[src/rtl/vedic_mac_acc.sv]
// Accumulator stage behind the 4x4 multiplier array. It sums up to LEN unsigned products
// per group and presents one registered result over a valid/ready handshake.
module vedic_mac_acc #(
  parameter int unsigned PW    = 8,
  parameter int unsigned ACC_W = 12,
  parameter int unsigned LEN   = 4,
  parameter int unsigned CW    = $clog2(LEN + 1)
) (
  input  logic             clk,
  input  logic             rst,
  input  logic             in_valid,
  output logic             in_ready,
  input  logic [PW-1:0]    in_prod,
  input  logic             in_last,
  output logic             out_valid,
  input  logic             out_ready,
  output logic [ACC_W-1:0] out_sum,
  output logic             out_ovf,
  output logic [CW-1:0]    out_cnt
);

  localparam logic [0:0] StAcc = 1'b0;
  localparam logic [0:0] StOut = 1'b1;

  logic [0:0]       state_q, state_d;
  logic [ACC_W-1:0] acc_q, acc_d;
  logic [CW-1:0]    cnt_q, cnt_d;
  logic             ovf_q, ovf_d;
  logic [ACC_W-1:0] sum_q, sum_d;
  logic             oovf_q, oovf_d;
  logic [CW-1:0]    ocnt_q, ocnt_d;

  logic [ACC_W:0]   prod_ext;
  logic [ACC_W:0]   sum_ext;
  logic [CW-1:0]    cnt_inc;
  logic             in_fire;
  logic             grp_done;

  assign in_ready  = (state_q == StAcc);
  assign out_valid = (state_q == StOut);
  assign out_sum   = sum_q;
  assign out_ovf   = oovf_q;
  assign out_cnt   = ocnt_q;

  // Top bit of the widened add is the carry out of the ACC_W-bit accumulator.
  assign prod_ext = {{(ACC_W + 1 - PW){1'b0}}, in_prod};
  assign sum_ext  = {1'b0, acc_q} + prod_ext;
  assign cnt_inc  = cnt_q + CW'(1);
  assign in_fire  = in_valid & in_ready;
  assign grp_done = in_last | (cnt_inc == CW'(LEN));

  always_comb begin
    state_d = state_q;
    acc_d   = acc_q;
    cnt_d   = cnt_q;
    ovf_d   = ovf_q;
    sum_d   = sum_q;
    oovf_d  = oovf_q;
    ocnt_d  = ocnt_q;
    unique case (state_q)
      StAcc: begin
        if (in_fire) begin
          acc_d = sum_ext[ACC_W-1:0];
          ovf_d = ovf_q | sum_ext[ACC_W];
          cnt_d = cnt_inc;
          if (grp_done) begin
            state_d = StOut;
            sum_d   = sum_ext[ACC_W-1:0];
            oovf_d  = ovf_q | sum_ext[ACC_W];
            ocnt_d  = cnt_inc;
          end
        end
      end
      StOut: begin
        if (out_ready) begin
          state_d = StAcc;
          acc_d   = '0;
          cnt_d   = '0;
          ovf_d   = 1'b0;
        end
      end
      default: state_d = StAcc;
    endcase
  end

  always_ff @(posedge clk) begin
    if (rst) begin
      state_q <= StAcc;
      acc_q   <= '0;
      cnt_q   <= '0;
      ovf_q   <= 1'b0;
      sum_q   <= '0;
      oovf_q  <= 1'b0;
      ocnt_q  <= '0;
    end else begin
      state_q <= state_d;
      acc_q   <= acc_d;
      cnt_q   <= cnt_d;
      ovf_q   <= ovf_d;
      sum_q   <= sum_d;
      oovf_q  <= oovf_d;
      ocnt_q  <= ocnt_d;
    end
  end

endmodule

[config.mk]
export PLATFORM = ihp-sg13g2
export DESIGN_NAME = vedic_mac_acc
export DESIGN_NICKNAME = d
export VERILOG_FILES = /design/src/rtl/vedic_mac_acc.sv
export SDC_FILE = /design/constraint.sdc
export NUM_CORES = 1
export LEC_CHECK = 0
export BUFFER_PORTS_ARGS = -buffer_cell sg13g2_buf_2
export CORE_ASPECT_RATIO = 1.1
export CORE_MARGIN = 30
export CORE_UTILIZATION = 40
export DETAILED_ROUTE_END_ITERATION = 6
export HOLD_SLACK_MARGIN = 0.05
export PLACE_DENSITY = 0.58
export SLEW_MARGIN = 20
export SYNTH_ARGS = -nofsm -noshare
export SYNTH_HDL_FRONTEND = slang
export SYNTH_SLANG_ARGS = --single-unit
[constraint.sdc]
create_clock -name clk -period 3.1 [get_ports clk]
set_input_delay 0.93 -clock clk [delete_from_list [all_inputs] [get_ports clk]]
set_output_delay 0.93 -clock clk [all_outputs]
set_load 0.03 [all_outputs]
[ihp-sg13g2_excerpts/config.mk]
# Some lines of ihp-sg13g2/config.mk
# A value set with ?= is a default, which the design's own settings replace.
export DONT_USE_CELLS += \
sg13g2_lgcp_1 \
sg13g2_sighold \
sg13g2_slgcp_1 \
sg13g2_dfrbp_2
export MIN_ROUTING_LAYER    ?= Metal2
export MAX_ROUTING_LAYER    ?= Metal5
[ihp-sg13g2_excerpts/tech.lef]
# Some lines of ihp-sg13g2/lef/sg13g2_tech.lef
LAYER Metal1
  TYPE ROUTING ;
  DIRECTION HORIZONTAL ;
  PITCH 0.42 ;
  WIDTH 0.16 ;
END Metal1
LAYER Metal2
  TYPE ROUTING ;
  DIRECTION VERTICAL ;
  PITCH 0.48 ;
  WIDTH 0.20 ;
END Metal2
LAYER Metal3
  TYPE ROUTING ;
  DIRECTION HORIZONTAL ;
  PITCH 0.42 ;
  WIDTH 0.20 ;
END Metal3
LAYER Metal4
  TYPE ROUTING ;
  DIRECTION VERTICAL ;
  PITCH 0.48 ;
  WIDTH 0.20 ;
END Metal4
LAYER Metal5
  TYPE ROUTING ;
  DIRECTION HORIZONTAL ;
  PITCH 0.42 ;
  WIDTH 0.20 ;
END Metal5
# Some lines of ihp-sg13g2/lef/sg13g2_stdcell.lef
SITE CoreSite
  CLASS CORE ;
  SIZE 0.48 BY 3.78 ;
END CoreSite
[ihp-sg13g2_excerpts/setRC.tcl]
# Some lines of ihp-sg13g2/setRC.tcl
# kohm/um and pF/um, for estimates until the routed wires are extracted.
set_layer_rc -layer Metal2 -resistance 2.53519E-03 -capacitance 1.69121E-04
set_layer_rc -layer Metal3 -resistance 1.54329E-03 -capacitance 1.82832E-04
set_layer_rc -layer Metal4 -resistance 6.31424E-04 -capacitance 1.66454E-04
set_layer_rc -layer Metal5 -resistance 6.84051E-04 -capacitance 8.57431E-05
set_wire_rc -signal -resistance 2.07259E-03 -capacitance 1.73072E-04
set_wire_rc -clock -resistance 2.48603E-03 -capacitance 1.44812E-04
[ihp-sg13g2_excerpts/cells.lib]
/* Parts of the Liberty data used for synthesis and timing (excerpt, values as in the source).
   Cells: for some kinds of gate, the type with the most total area after synthesis (run 1). Some
   cells of the worst setup path after layout (run 1) are included. Delay tables are given for some
   arcs of that path. Everything else is left out. */
/* ihp-sg13g2/lib/sg13g2_stdcell_typ_1p20V_25C.lib */
library (sg13g2_stdcell_typ_1p20V_25C) {
  delay_model : table_lookup;
  capacitive_load_unit (1,pf);
  leakage_power_unit : "1pW";
  time_unit : "1ns";
  voltage_unit : "1V";
  nom_temperature : 25;
  nom_voltage : 1.2;
  operating_conditions (sg13g2_stdcell_typ_1p20V_25C) {
    process : 1;
    temperature : 25;
    voltage : 1.2;
  }
  lu_table_template (TIMING_DELAY_7x7ds1) {
    variable_1 : input_net_transition;
    variable_2 : total_output_net_capacitance;
  }
  cell (sg13g2_a21oi_1) {
    area : 9.072;
    cell_leakage_power : 114.477;
    pin (Y) {
      direction : "output";
      function : "!((A1*A2)+B1)";
    }
    pin (A1) {
      direction : "input";
      capacitance : 0.00301392;
      rise_capacitance : 0.00298592;
      fall_capacitance : 0.00304192;
    }
    pin (A2) {
      direction : "input";
      capacitance : 0.00304949;
      rise_capacitance : 0.00309582;
      fall_capacitance : 0.00300316;
    }
    pin (B1) {
      direction : "input";
      capacitance : 0.00287829;
      rise_capacitance : 0.0029488;
      fall_capacitance : 0.00280779;
    }
  }
  cell (sg13g2_dfrbpq_1) {
    area : 48.9888;
    cell_leakage_power : 510.516;
    pin (Q) {
      direction : "output";
      function : "IQ";
    }
    pin (CLK) {
      direction : "input";
      capacitance : 0.00276968;
      rise_capacitance : 0.00296935;
      fall_capacitance : 0.00253673;
    }
    pin (D) {
      direction : "input";
      capacitance : 0.00141962;
      rise_capacitance : 0.00140953;
      fall_capacitance : 0.00142972;
    }
    pin (RESET_B) {
      direction : "input";
      capacitance : 0.00508666;
      rise_capacitance : 0.00509659;
      fall_capacitance : 0.00507838;
    }
    ff (IQ,IQN) {
      clear : "RESET_B'";
      clocked_on : "CLK";
      next_state : "D";
    }
  }
  cell (sg13g2_nand2_1) {
    area : 7.2576;
    cell_leakage_power : 81.2456;
    pin (Y) {
      direction : "output";
      function : "!(A*B)";
    }
    pin (A) {
      direction : "input";
      capacitance : 0.00288593;
      rise_capacitance : 0.00292764;
      fall_capacitance : 0.00284422;
    }
    pin (B) {
      direction : "input";
      capacitance : 0.00297812;
      rise_capacitance : 0.00309603;
      fall_capacitance : 0.0028602;
    }
  }
  cell (sg13g2_nand3_1) {
    area : 9.072;
    pin (Y) {
      direction : "output";
      function : "!(A*B*C)";
      timing () {
        related_pin : "C";
        timing_sense : negative_unate;
        timing_type : combinational;
        cell_fall (TIMING_DELAY_7x7ds1) {
          index_1 ("0.0186, 0.0966, 0.174, 0.3294, 0.6408, 1.263, 2.5074");
          index_2 ("0.001, 0.0234, 0.039, 0.0648, 0.108, 0.18, 0.3");
          values ( \
            "0.0571511, 0.192513, 0.285443, 0.439264, 0.696317, 1.12471, 1.839", \
            "0.0828929, 0.223763, 0.317191, 0.471129, 0.728545, 1.15743, 1.87152", \
            "0.099889, 0.250183, 0.344842, 0.499122, 0.756678, 1.18554, 1.8998", \
            "0.123249, 0.295429, 0.395541, 0.55316, 0.811579, 1.24064, 1.95658", \
            "0.153729, 0.37037, 0.482429, 0.65214, 0.919915, 1.35218, 2.06685", \
            "0.191117, 0.4857, 0.621321, 0.817591, 1.11162, 1.56554, 2.29138", \
            "0.248953, 0.650458, 0.832689, 1.07665, 1.42319, 1.93123, 2.70611" \
          );
        }
      }
    }
    pin (A) {
      direction : "input";
      capacitance : 0.00287977;
      rise_capacitance : 0.00291574;
      fall_capacitance : 0.0028438;
    }
    pin (B) {
      direction : "input";
      capacitance : 0.00300949;
      rise_capacitance : 0.00311491;
      fall_capacitance : 0.00290407;
    }
    pin (C) {
      direction : "input";
      capacitance : 0.00297917;
      rise_capacitance : 0.00310025;
      fall_capacitance : 0.00285809;
    }
  }
  cell (sg13g2_nor2_1) {
    area : 7.2576;
    cell_leakage_power : 82.9235;
    pin (Y) {
      direction : "output";
      function : "!(A+B)";
    }
    pin (A) {
      direction : "input";
      capacitance : 0.00304068;
      rise_capacitance : 0.00301218;
      fall_capacitance : 0.00306918;
    }
    pin (B) {
      direction : "input";
      capacitance : 0.00291906;
      rise_capacitance : 0.00299277;
      fall_capacitance : 0.00284534;
    }
  }
  cell (sg13g2_nor2_2) {
    area : 10.8864;
    pin (Y) {
      direction : "output";
      function : "!(A+B)";
      timing () {
        related_pin : "A";
        timing_sense : negative_unate;
        timing_type : combinational;
        cell_rise (TIMING_DELAY_7x7ds1) {
          index_1 ("0.0186, 0.0966, 0.174, 0.3294, 0.6408, 1.263, 2.5074");
          index_2 ("0.001, 0.0234, 0.039, 0.0648, 0.108, 0.18, 0.3");
          values ( \
            "0.0393946, 0.106203, 0.15156, 0.226241, 0.351065, 0.55913, 0.905332", \
            "0.0627281, 0.136898, 0.183051, 0.258155, 0.383367, 0.591488, 0.938075", \
            "0.0745904, 0.16073, 0.209575, 0.286174, 0.411712, 0.620061, 0.966714", \
            "0.0886413, 0.198483, 0.254663, 0.338018, 0.468399, 0.678387, 1.02547", \
            "0.103554, 0.253653, 0.325128, 0.424193, 0.570256, 0.792368, 1.14477", \
            "0.12346, 0.326083, 0.422011, 0.551189, 0.728166, 0.984079, 1.36435", \
            "0.151259, 0.4223, 0.551574, 0.725507, 0.961217, 1.27751, 1.72753" \
          );
        }
      }
    }
    pin (A) {
      direction : "input";
      capacitance : 0.00580332;
      rise_capacitance : 0.0057576;
      fall_capacitance : 0.00584904;
    }
    pin (B) {
      direction : "input";
      capacitance : 0.00560432;
      rise_capacitance : 0.00575112;
      fall_capacitance : 0.00545751;
    }
  }
  cell (sg13g2_o21ai_1) {
    area : 9.072;
    pin (Y) {
      direction : "output";
      function : "!((A1+A2)*B1)";
      timing () {
        related_pin : "A1";
        timing_sense : negative_unate;
        timing_type : combinational;
        cell_rise (TIMING_DELAY_7x7ds1) {
          index_1 ("0.0186, 0.0966, 0.174, 0.3294, 0.6408, 1.263, 2.5074");
          index_2 ("0.001, 0.0234, 0.039, 0.0648, 0.108, 0.18, 0.3");
          values ( \
            "0.0668415, 0.223627, 0.330984, 0.508018, 0.804765, 1.29807, 2.12143", \
            "0.0953483, 0.256032, 0.363672, 0.540956, 0.837477, 1.33134, 2.15476", \
            "0.113884, 0.283765, 0.391799, 0.569293, 0.86581, 1.36012, 2.18272", \
            "0.14018, 0.334521, 0.447091, 0.626565, 0.923634, 1.41808, 2.24234", \
            "0.177062, 0.419033, 0.545726, 0.737104, 1.04045, 1.5361, 2.35958", \
            "0.230108, 0.545586, 0.69841, 0.92049, 1.25197, 1.76604, 2.59242", \
            "0.311662, 0.729801, 0.929623, 1.20332, 1.59581, 2.17108, 3.04503" \
          );
        }
      }
    }
    pin (A1) {
      direction : "input";
      capacitance : 0.00337155;
      rise_capacitance : 0.00346418;
      fall_capacitance : 0.00327892;
    }
    pin (A2) {
      direction : "input";
      capacitance : 0.0033406;
      rise_capacitance : 0.00352754;
      fall_capacitance : 0.00315366;
    }
    pin (B1) {
      direction : "input";
      capacitance : 0.00320963;
      rise_capacitance : 0.00329962;
      fall_capacitance : 0.00311964;
    }
  }
}
Word-level counts from Yosys, hierarchy flattened
Cells that the tools add are included.
- output and inout port bits: 18
- input port bits: 13
- word-level logic and storage cells: 31
- flip-flop bits (word level): 33
- equal/unequal tests: 3
- $add $sub $neg: 2
- bitwise logic cells: 4
- muxes and demuxes: 13
- reductions and logical operators: 2
- operators by type and width (cell ; number):
    12-bit two-way mux ; 2
    12-bit one-hot mux with 2 select lines ; 1
    12-bit by 8-bit adder with 13-bit output ; 1
    3-bit two-way mux ; 2
    3-bit one-hot mux with 2 select lines ; 1
    1-bit two-way mux ; 5
    1-bit one-hot mux with 2 select lines ; 2
    3-bit by 1-bit adder with 3-bit output, second input constant ; 1
    3-bit equality test, second input constant ; 1
    3-bit AND reduction ; 1
    2-bit by 1-bit != test with 1-bit output, second input constant ; 1
    2-bit != test, second input constant ; 1
    1-bit bitwise OR ; 2
    2-bit AND reduction ; 1
    1-bit AND ; 1
    1-bit NOT ; 1

Logic depth before layout (Yosys ltp)
Gate-level depths: netlist (run 1).
- word-level depth: 6
- depth in mapped cells: 8
- mapped depth without buffers: 8

Least setup slack after synthesis (run 1)
No wires, ideal clock.
- path type: input port to flip-flop
- start point: in in_prod[0]
- end point: reg acc_q[10]
- path buffers: 0
- setup slack: 0.957 ns
- library setup time: 0.126 ns
- required time: 2.974 ns
- arrival: 2.017 ns
- stages: 8
- path through: a22oi_1 -> o21ai_1 -> a21oi_2 -> a221oi_1 -> a21o_1 -> nand2_2 -> or3_1 -> a21oi_1
- longest elaborated chain between the ends: 3
- ends and longest elaborated chain (element ; RTL line ; text):
    from (decl) ; 13 ; input logic [PW-1:0] in_prod,
    12-bit by 8-bit adder with 13-bit output ; 47 ; assign sum_ext = {1'b0, acc_q} + prod_ext;
    12-bit two-way mux ; 62 ; if (in_fire) begin
    12-bit one-hot mux with 2 select lines ; 60 ; unique case (state_q)
    to (signal assigned) ; 89 ; acc_q <= '0;
    to (signal assigned) ; 97 ; acc_q <= acc_d;
    to (decl) ; 26 ; logic [ACC_W-1:0] acc_q, acc_d;
No other way between the ends. The select of a mux whose other input is x is not followed.
A chain may end at the register's enable or synchronous reset.

Worst setup path after layout (run 1)
- start point: in in_prod[0]
- end point: reg ovf_q
- longest elaborated chain between the ends: 4
- ends and longest elaborated chain (element ; RTL line ; text):
    12-bit by 8-bit adder with 13-bit output ; 47 ;
    1-bit bitwise OR ; 64 ; ovf_d = ovf_q | sum_ext[ACC_W];
    1-bit two-way mux ; 62 ;
    1-bit one-hot mux with 2 select lines ; 60 ;
    to (signal assigned) ; 99 ; ovf_q <= ovf_d;
    to (decl) ; 28 ; logic ovf_q, ovf_d;
No other way between the ends. The select of a mux whose other input is x is not followed.

Use of the excerpt's cells after synthesis (run 1)
- cells by type (cell type ; number ; total area (µm²)):
    dfrbpq_1 ; 33 ; 1616.6
    a21oi_1 ; 35 ; 317.5
    nor2_1 ; 31 ; 225.0
    nand2_1 ; 21 ; 152.4
    o21ai_1 ; 15 ; 136.1
    nand3_1 ; 14 ; 127.0
    nor2_2 ; 1 ; 10.9
    other types (23) ; 82 ; 912.5
    total ; 232 ; 3498.0

Cell delays on the worst setup path of the routed design (run 1)
Loads are pin plus wire capacitance. Wire resistance can move a delay away from a plain table lookup.
- path type: input port to flip-flop
- input arrival: 0.9300 ns
- arc by arc (cell type ; arc ; transitions ; input wire delay (ns) ; input transition (ns) ; fanout ; load capacitance (pF) ; cell delay (ns)):
    buf_2 ; A -> X ; rise -> rise ; 0.0001 ; 0.0001 ; 5 ; 0.0226 ; 0.0799
    a22oi_1 ; A2 -> Y ; rise -> fall ; 0.0004 ; 0.0551 ; 2 ; 0.0080 ; 0.0931
    o21ai_1 ; A1 -> Y ; fall -> rise ; 0.0001 ; 0.0800 ; 5 ; 0.0195 ; 0.2212
    a21oi_2 ; A1 -> Y ; rise -> fall ; 0.0001 ; 0.2256 ; 2 ; 0.0085 ; 0.1118
    a221oi_1 ; A2 -> Y ; fall -> rise ; 0.0001 ; 0.0761 ; 3 ; 0.0176 ; 0.2890
    a21oi_2 ; A1 -> Y ; rise -> fall ; 0.0002 ; 0.2755 ; 6 ; 0.0266 ; 0.1820
    nor2_2 ; A -> Y ; fall -> rise ; 0.0004 ; 0.1344 ; 3 ; 0.0128 ; 0.1106
    nand3_1 ; C -> Y ; rise -> fall ; 0.0001 ; 0.0783 ; 1 ; 0.0041 ; 0.0960
    a221oi_1 ; B1 -> Y ; fall -> rise ; 0.0000 ; 0.0817 ; 1 ; 0.0024 ; 0.1299
- arrival: 2.2450 ns
- required time: 3.1850 ns
- setup slack: 0.9401 ns

==> results.py, run 1 <==
metrics = {
    "critical_path": {
        "crit_fanout": 6,
        "crit_start": "in_prod[0]",
        "worstSetupStartpointType": "input pin",
        "worstPathRequired_ps": 3190,
        "cp_data_arrival_time_ps": 2240,
        "r2r-start": "acc_q[0]",
        "end_kind": "flop",
        "worstSetupPathType": "in2reg",
    },
    "floorplanning": {
        "row_count": 25,
        "die_area_um2": 23600,
        "die_h_um": 158,
        "start_util_pct": 41.7,
        "die_w_um": 149,
        "taps": 0,
        "coreArea_um2": 8390,
        "io_pins": 31,
    },
    "timing": {
        "hold_violations": 0,
        "fin_setup_tns_ps": 0,
        "maxSlewViolCount": 0,
        "fin_crit_sh_pct": 69.7,
        "period_needed_ps": 2160,
        "finalClockSkew_ps": 4.92,
        "worstMarginPinSlew_ps": 532,
        "worst_slack_ps": 940,
        "rsz0062_at_grt": "false",
        "relSlewSlack_pct": 78.8,
        "finalSetupViolations": 0,
        "drv_fanout": 0,
        "fmax_mhz": 463,
        "hold_ws_ps": 296,
    },
    "cts": {
        "htreeDepth": 3,
        "cts_inserted_buffers": 9,
        "cts.sinks": 33,
        "post_cts_resized": 0,
        "root_buffer": "buf_4",
        "cts_tree": "built",
        "cts_hold_buffers": 0,
        "clk_latency_ps": 220,
        "cts_buffer_depth": 2,
        "clk_pin_slew_ps": 40,
        "post_cts.repair.setup_buffers": 0,
    },
    "power_and_ir_drop": {
        "p_per_area_nw_per_um2": 230,
        "p_leak_nw": 273,
        "vdd_drop_max_mv": 1.61,
        "power_w": 0.000963,
    },
    "drt": {
        "metal2_length_um": 3820,
        "drt_wl_total_um": 6900,
        "ant_nets": 0,
        "dr_wl_metal3_um": 2880,
        "num_vias": 1736,
        "wl_per_cell_um": 22.0,
        "drt_iter0_markers": 70,
        "viasPerCell": 5.53,
        "dr_wl_metal4_um": 202,
        "drcViolationCount": 0,
        "firstDrtPassIters": 4,
    },
    "synthesis": {
        "synth-seq-cells": 33,
        "synthFlopType": "dfrbpq_1",
        "synthCells": 232,
        "syn-cell-area_um2": 3500,
        "yosysWarningCount": 1,
        "synthSimpleGateAreaFrac_pct": 25.4,
        "synthMuxAreaShare_pct": 0,
        "yosysSeqAreaShare_pct": 46.2,
        "syn_area_per_cell_um2": 15.1,
        "synth_compound_gate_area_share_pct": 18.9,
        "synth_xor_area_share_pct": 5.81,
        "synth_comb_area_leader": "simple AND/OR/NAND/NOR gates",
        "synth_cell_type_count": 30,
    },
    "placement": {
        "place_ws_ps": 701,
        "place_hpwl_um": 5420,
        "io_buffer_count": 30,
        "placedCellCount": 298,
        "place.gp.congestion": 0.479,
    },
    "layout": {
        "final_cells": 314,
        "area_delta_synth_final_pct": 19.6,
        "diodes": 0,
        "nFillCells": 521,
        "drive_above_1_share_pct": 13.7,
        "nets": 322,
    },
    "grt": {
        "track_usage_pct": 4.17,
        "grt_max_degree": 9,
        "grt_pass1_wl_um": 10800,
        "overflow": 0,
        "antenna_found_initial": 0,
        "grt_pass1_vias": 1767,
    },
    "hold_path": {
        "hp-start": "out_sum[6]",
        "hold_class": "reg2reg",
    },
    "run": {
        "max-cap-violations": 0,
    },
    "status": {
        "status": "finished clean",
    },
}
==> worst max-delay path: stages <==
cell and delay, ps:
buf_2 80, a22oi_1 90, o21ai_1 220, a21oi_2 110
a221oi_1 290, a21oi_2 180, nor2_2 110, nand3_1 100
a221oi_1 130
==> state kept, by name (all words and copies together), names as in the netlist <==
register,count
out_ovf,1
out_cnt,3
acc_q,12
out_sum,12
out_valid,1
cnt_q,3
ovf_q,1
==> layout by cell type (no fill, tap or decap), types with 8 or more instances in the layout <==
cell | Yosys | final
o21ai_1 | 15 | 15
a21o_1 | 8 | 8
buf_2 | 1 | 30
dfrbpq_1 | 33 | 33
tiehi | 1 | 33
nand3_1 | 14 | 14
buf_4 | 0 | 9
nor2_1 | 31 | 31
buf_1 | 8 | 14
nand2_1 | 21 | 21
nor3_1 | 8 | 8
inv_1 | 6 | 13
a21oi_1 | 35 | 35
==> stage by stage <==
stage	cell area (µm²)	util [%]
detailed placement	4010	47.8
global route	4180	49.8
floorplan	3730	-
CTS	4180	49.8
global placement	4010	47.8
finish	4180	49.8
==> layer usage <==
metal	global-route usage, %	share of wire, %	vias up
Metal1	-	-	964
Metal2	10.9	55	745
Metal3	6.32	42	27
Metal4	0	2.9	0
Metal5	0	0	-
==> logic make-up after synthesis <==
kind of cell / count (synthesis)
flops: 33
other cells: 1
buf+inv: 16
compound gates: 66
simple gates: 102
xor+xnor: 14
==> layout make-up <==
| cell class | count | area, µm² | area share (%) |
|---|---|---|---|
| timing repair buffer | 44 | 374 | 8.94 |
| tie | 33 | 240 | 5.73 |
| sequential | 33 | 1620 | 38.7 |
| clock inverter | 7 | 38.1 | 0.911 |
| clock buffer | 9 | 131 | 3.12 |
| inverter | 6 | 32.7 | 0.781 |
| multi-input combinational | 182 | 1750 | 41.9 |
==> synth_stat cells, types with 6 or more instances <==
library cell | count | area (µm²)
nand2_1 | 21 | 152
xor2_1 | 7 | 102
nor3_1 | 8 | 72.6
a21o_1 | 8 | 102
nor2_1 | 31 | 225
xnor2_1 | 7 | 102
inv_1 | 6 | 32.7
buf_1 | 8 | 58.1
nand3_1 | 14 | 127
a21oi_1 | 35 | 318
dfrbpq_1 | 33 | 1620
o21ai_1 | 15 | 136
==> power breakdown <==
part	internal (W)	switching (W)
Sequential	0.000605	0.0000135
Clock	0.000113	0.000110
Combinational	0.0000446	0.0000761
Total	0.000763	0.000200
==> path summary, 6_finish.rpt <==
| check | to | slack [ps] | cells after the start |
|---|---|---|---|
| worst max-delay path | ovf_q | 940 | 9 |
| worst min-delay path | out_sum[6] | 300 | 2 |
| worst max register to register | ovf_q | 1480 | 8 |
| worst min register to register | out_sum[6] | 300 | 2 |
(Power assumes the default switching activity.)
==> inputs of run 2 (changes only) <==
==> constraint.sdc (replaced) <==
create_clock -name clk -period 2.3 [get_ports clk]
set_input_delay 0.69 -clock clk [delete_from_list [all_inputs] [get_ports clk]]
set_output_delay 0.69 -clock clk [all_outputs]
set_load 0.03 [all_outputs]
==> results.py, run 2 (same netlist as run 1, synthesis figures left out) <==
metrics = {
    "critical_path": {
        "crit_cells": 9,
        "crit_fanout": 5,
        "cp_slowest_stage_delay_ps": 300,
        "worstSetupStartpointType": "input pin",
        "worstSetupPathType": "in2reg",
        "rr_worst_depth": 8,
        "end_kind": "flop",
        "critPathBufInv": 1,
        "crit_family": "compound AO/OA/AOI/OAI gates",
        "worstPathRequired_ps": 2400,
        "critPathSlowestCell": "a221oi_1",
        "cp_data_arrival_time_ps": 2040,
        "crit_start": "in_prod[0]",
        "r2r-start": "acc_q[0]",
        "critical_path.cell_chain": "buf_2 > a22oi_1 > o21ai_1 > a21oi_2 > a221oi_1 > a21o_1 > nand2_2 > or3_1 > a21oi_1",
    },
    "grt": {
        "grt_pass1_wl_um": 10700,
        "grt_pass1_vias": 1752,
        "track_usage_pct": 4.15,
        "overflow": 0,
        "busiest_layer": "Metal2",
        "antenna_found_initial": 0,
        "grt_max_degree": 9,
        "gr-usage-metal2_pct": 11.0,
        "use_metal4_pct": 0,
        "use_metal3_pct": 6.15,
    },
    "timing": {
        "worst_slack_ps": 357,
        "worstMarginPinSlew_ps": 449,
        "hold_violations": 0,
        "finalClockSkew_ps": 5.09,
        "rsz0062_at_grt": "false",
        "maxSlewViolCount": 0,
        "fin_crit_sh_pct": 84.5,
        "relSlewSlack_pct": 82.1,
        "fmax_mhz": 515,
        "fin_setup_tns_ps": 0,
        "drv_fanout": 0,
        "period_needed_ps": 1940,
        "finalSetupViolations": 0,
    },
    "layout": {
        "drive_above_1_share_pct": 13.9,
        "nets": 324,
        "design_area_um2": 4200,
        "nFillCells": 519,
        "diodes": 0,
        "area_delta_synth_final_pct": 20.0,
        "layout_commonest_cell": "a21oi_1",
        "layout_common_cells": "a21oi_1 (35), dfrbpq_1 (33), tiehi (33)",
    },
    "drt": {
        "ant_nets": 0,
        "wl_per_cell_um": 21.8,
        "num_vias": 1747,
        "drt_iter0_markers": 71,
        "drt_wl_total_um": 6890,
        "viasPerCell": 5.53,
        "firstDrtPassIters": 4,
        "drcViolationCount": 0,
    },
    "power_and_ir_drop": {
        "power_w": 0.00130,
        "p_per_area_nw_per_um2": 310,
        "vdd_drop_max_mv": 2.76,
        "p_leak_nw": 274,
    },
    "floorplanning": {
        "taps": 0,
        "row_count": 25,
        "die_area_um2": 23600,
        "coreArea_um2": 8390,
        "die_h_um": 158,
        "die_w_um": 149,
        "io_pins": 31,
        "start_util_pct": 41.7,
    },
    "hold_path": {
        "hp-start": "out_sum[9]",
        "min_path_cells": 2,
        "hold_class": "reg2reg",
    },
    "placement": {
        "place_hpwl_um": 5310,
        "place_area_um2": 4030,
        "place_ws_ps": 131,
        "io_buffer_count": 30,
        "place.gp.congestion": 0.478,
    },
    "cts": {
        "cts_hold_buffers": 0,
        "htreeDepth": 3,
        "cts_inserted_buffers": 9,
        "post_cts.repair.setup_buffers": 0,
        "clk_latency_ps": 220,
        "post_cts_resized": 0,
        "clk_pin_slew_ps": 40,
        "root_buffer": "buf_4",
        "cts_buffer_depth": 2,
        "cts_tree": "built",
        "cts.sinks": 33,
    },
    "status": {
        "status": "finished clean",
    },
    "run": {
        "max-cap-violations": 0,
    },
}
run 2: cell types whose count changed in the layout (fill, tap and decap cells not counted):
cell	change
buf_2	+1
buf_1	+1
run 2: worst register-to-register path, stage by stage (launching register included):
cell and delay, ps:
dfrbpq_1 230, a22oi_1 110, o21ai_1 230, a21oi_2 110, a221oi_1 300, a21o_1 240
nand2_2 90, or3_1 140, a21oi_1 70
run 2: final timing paths:
path                 to  slack (ps)
max           acc_q[10]         360
min          out_sum[9]         300
max reg2reg   acc_q[10]         660
min reg2reg  out_sum[9]         300
run 2: metrics by stage:
step                std cells  hold slack [ps]  utilization (%)
finish                    316              300             50.0
global route              316              320             50.0
CTS                       316              300             50.0
detailed placement        300              288             48.0
global placement          300              288             48.0
floorplan                 264              282                -
run 2: final cells by class:
cell class,count,area (µm²),area share [%]
Inverter,6,32.7,0.778
Clock buffer,9,131,3.11
Tie cell,33,240,5.70
Clock inverter,7,38.1,0.908
Timing Repair Buffer,46,390,9.29
Sequential cell,33,1620,38.5
Multi-Input combinational cell,182,1750,41.7
run 2: power breakdown:
part	internal, W	switching [W]
Clock	0.000152	0.000150
Combinational	0.0000611	0.000102
Sequential	0.000816	0.0000188
Total	0.00103	0.000271
run 2: per-layer routing:
layer,wire length [µm],part of all wire (%)
Metal3,2920,42
Metal5,0,0
Metal2,3930,57
Metal4,43,0.62
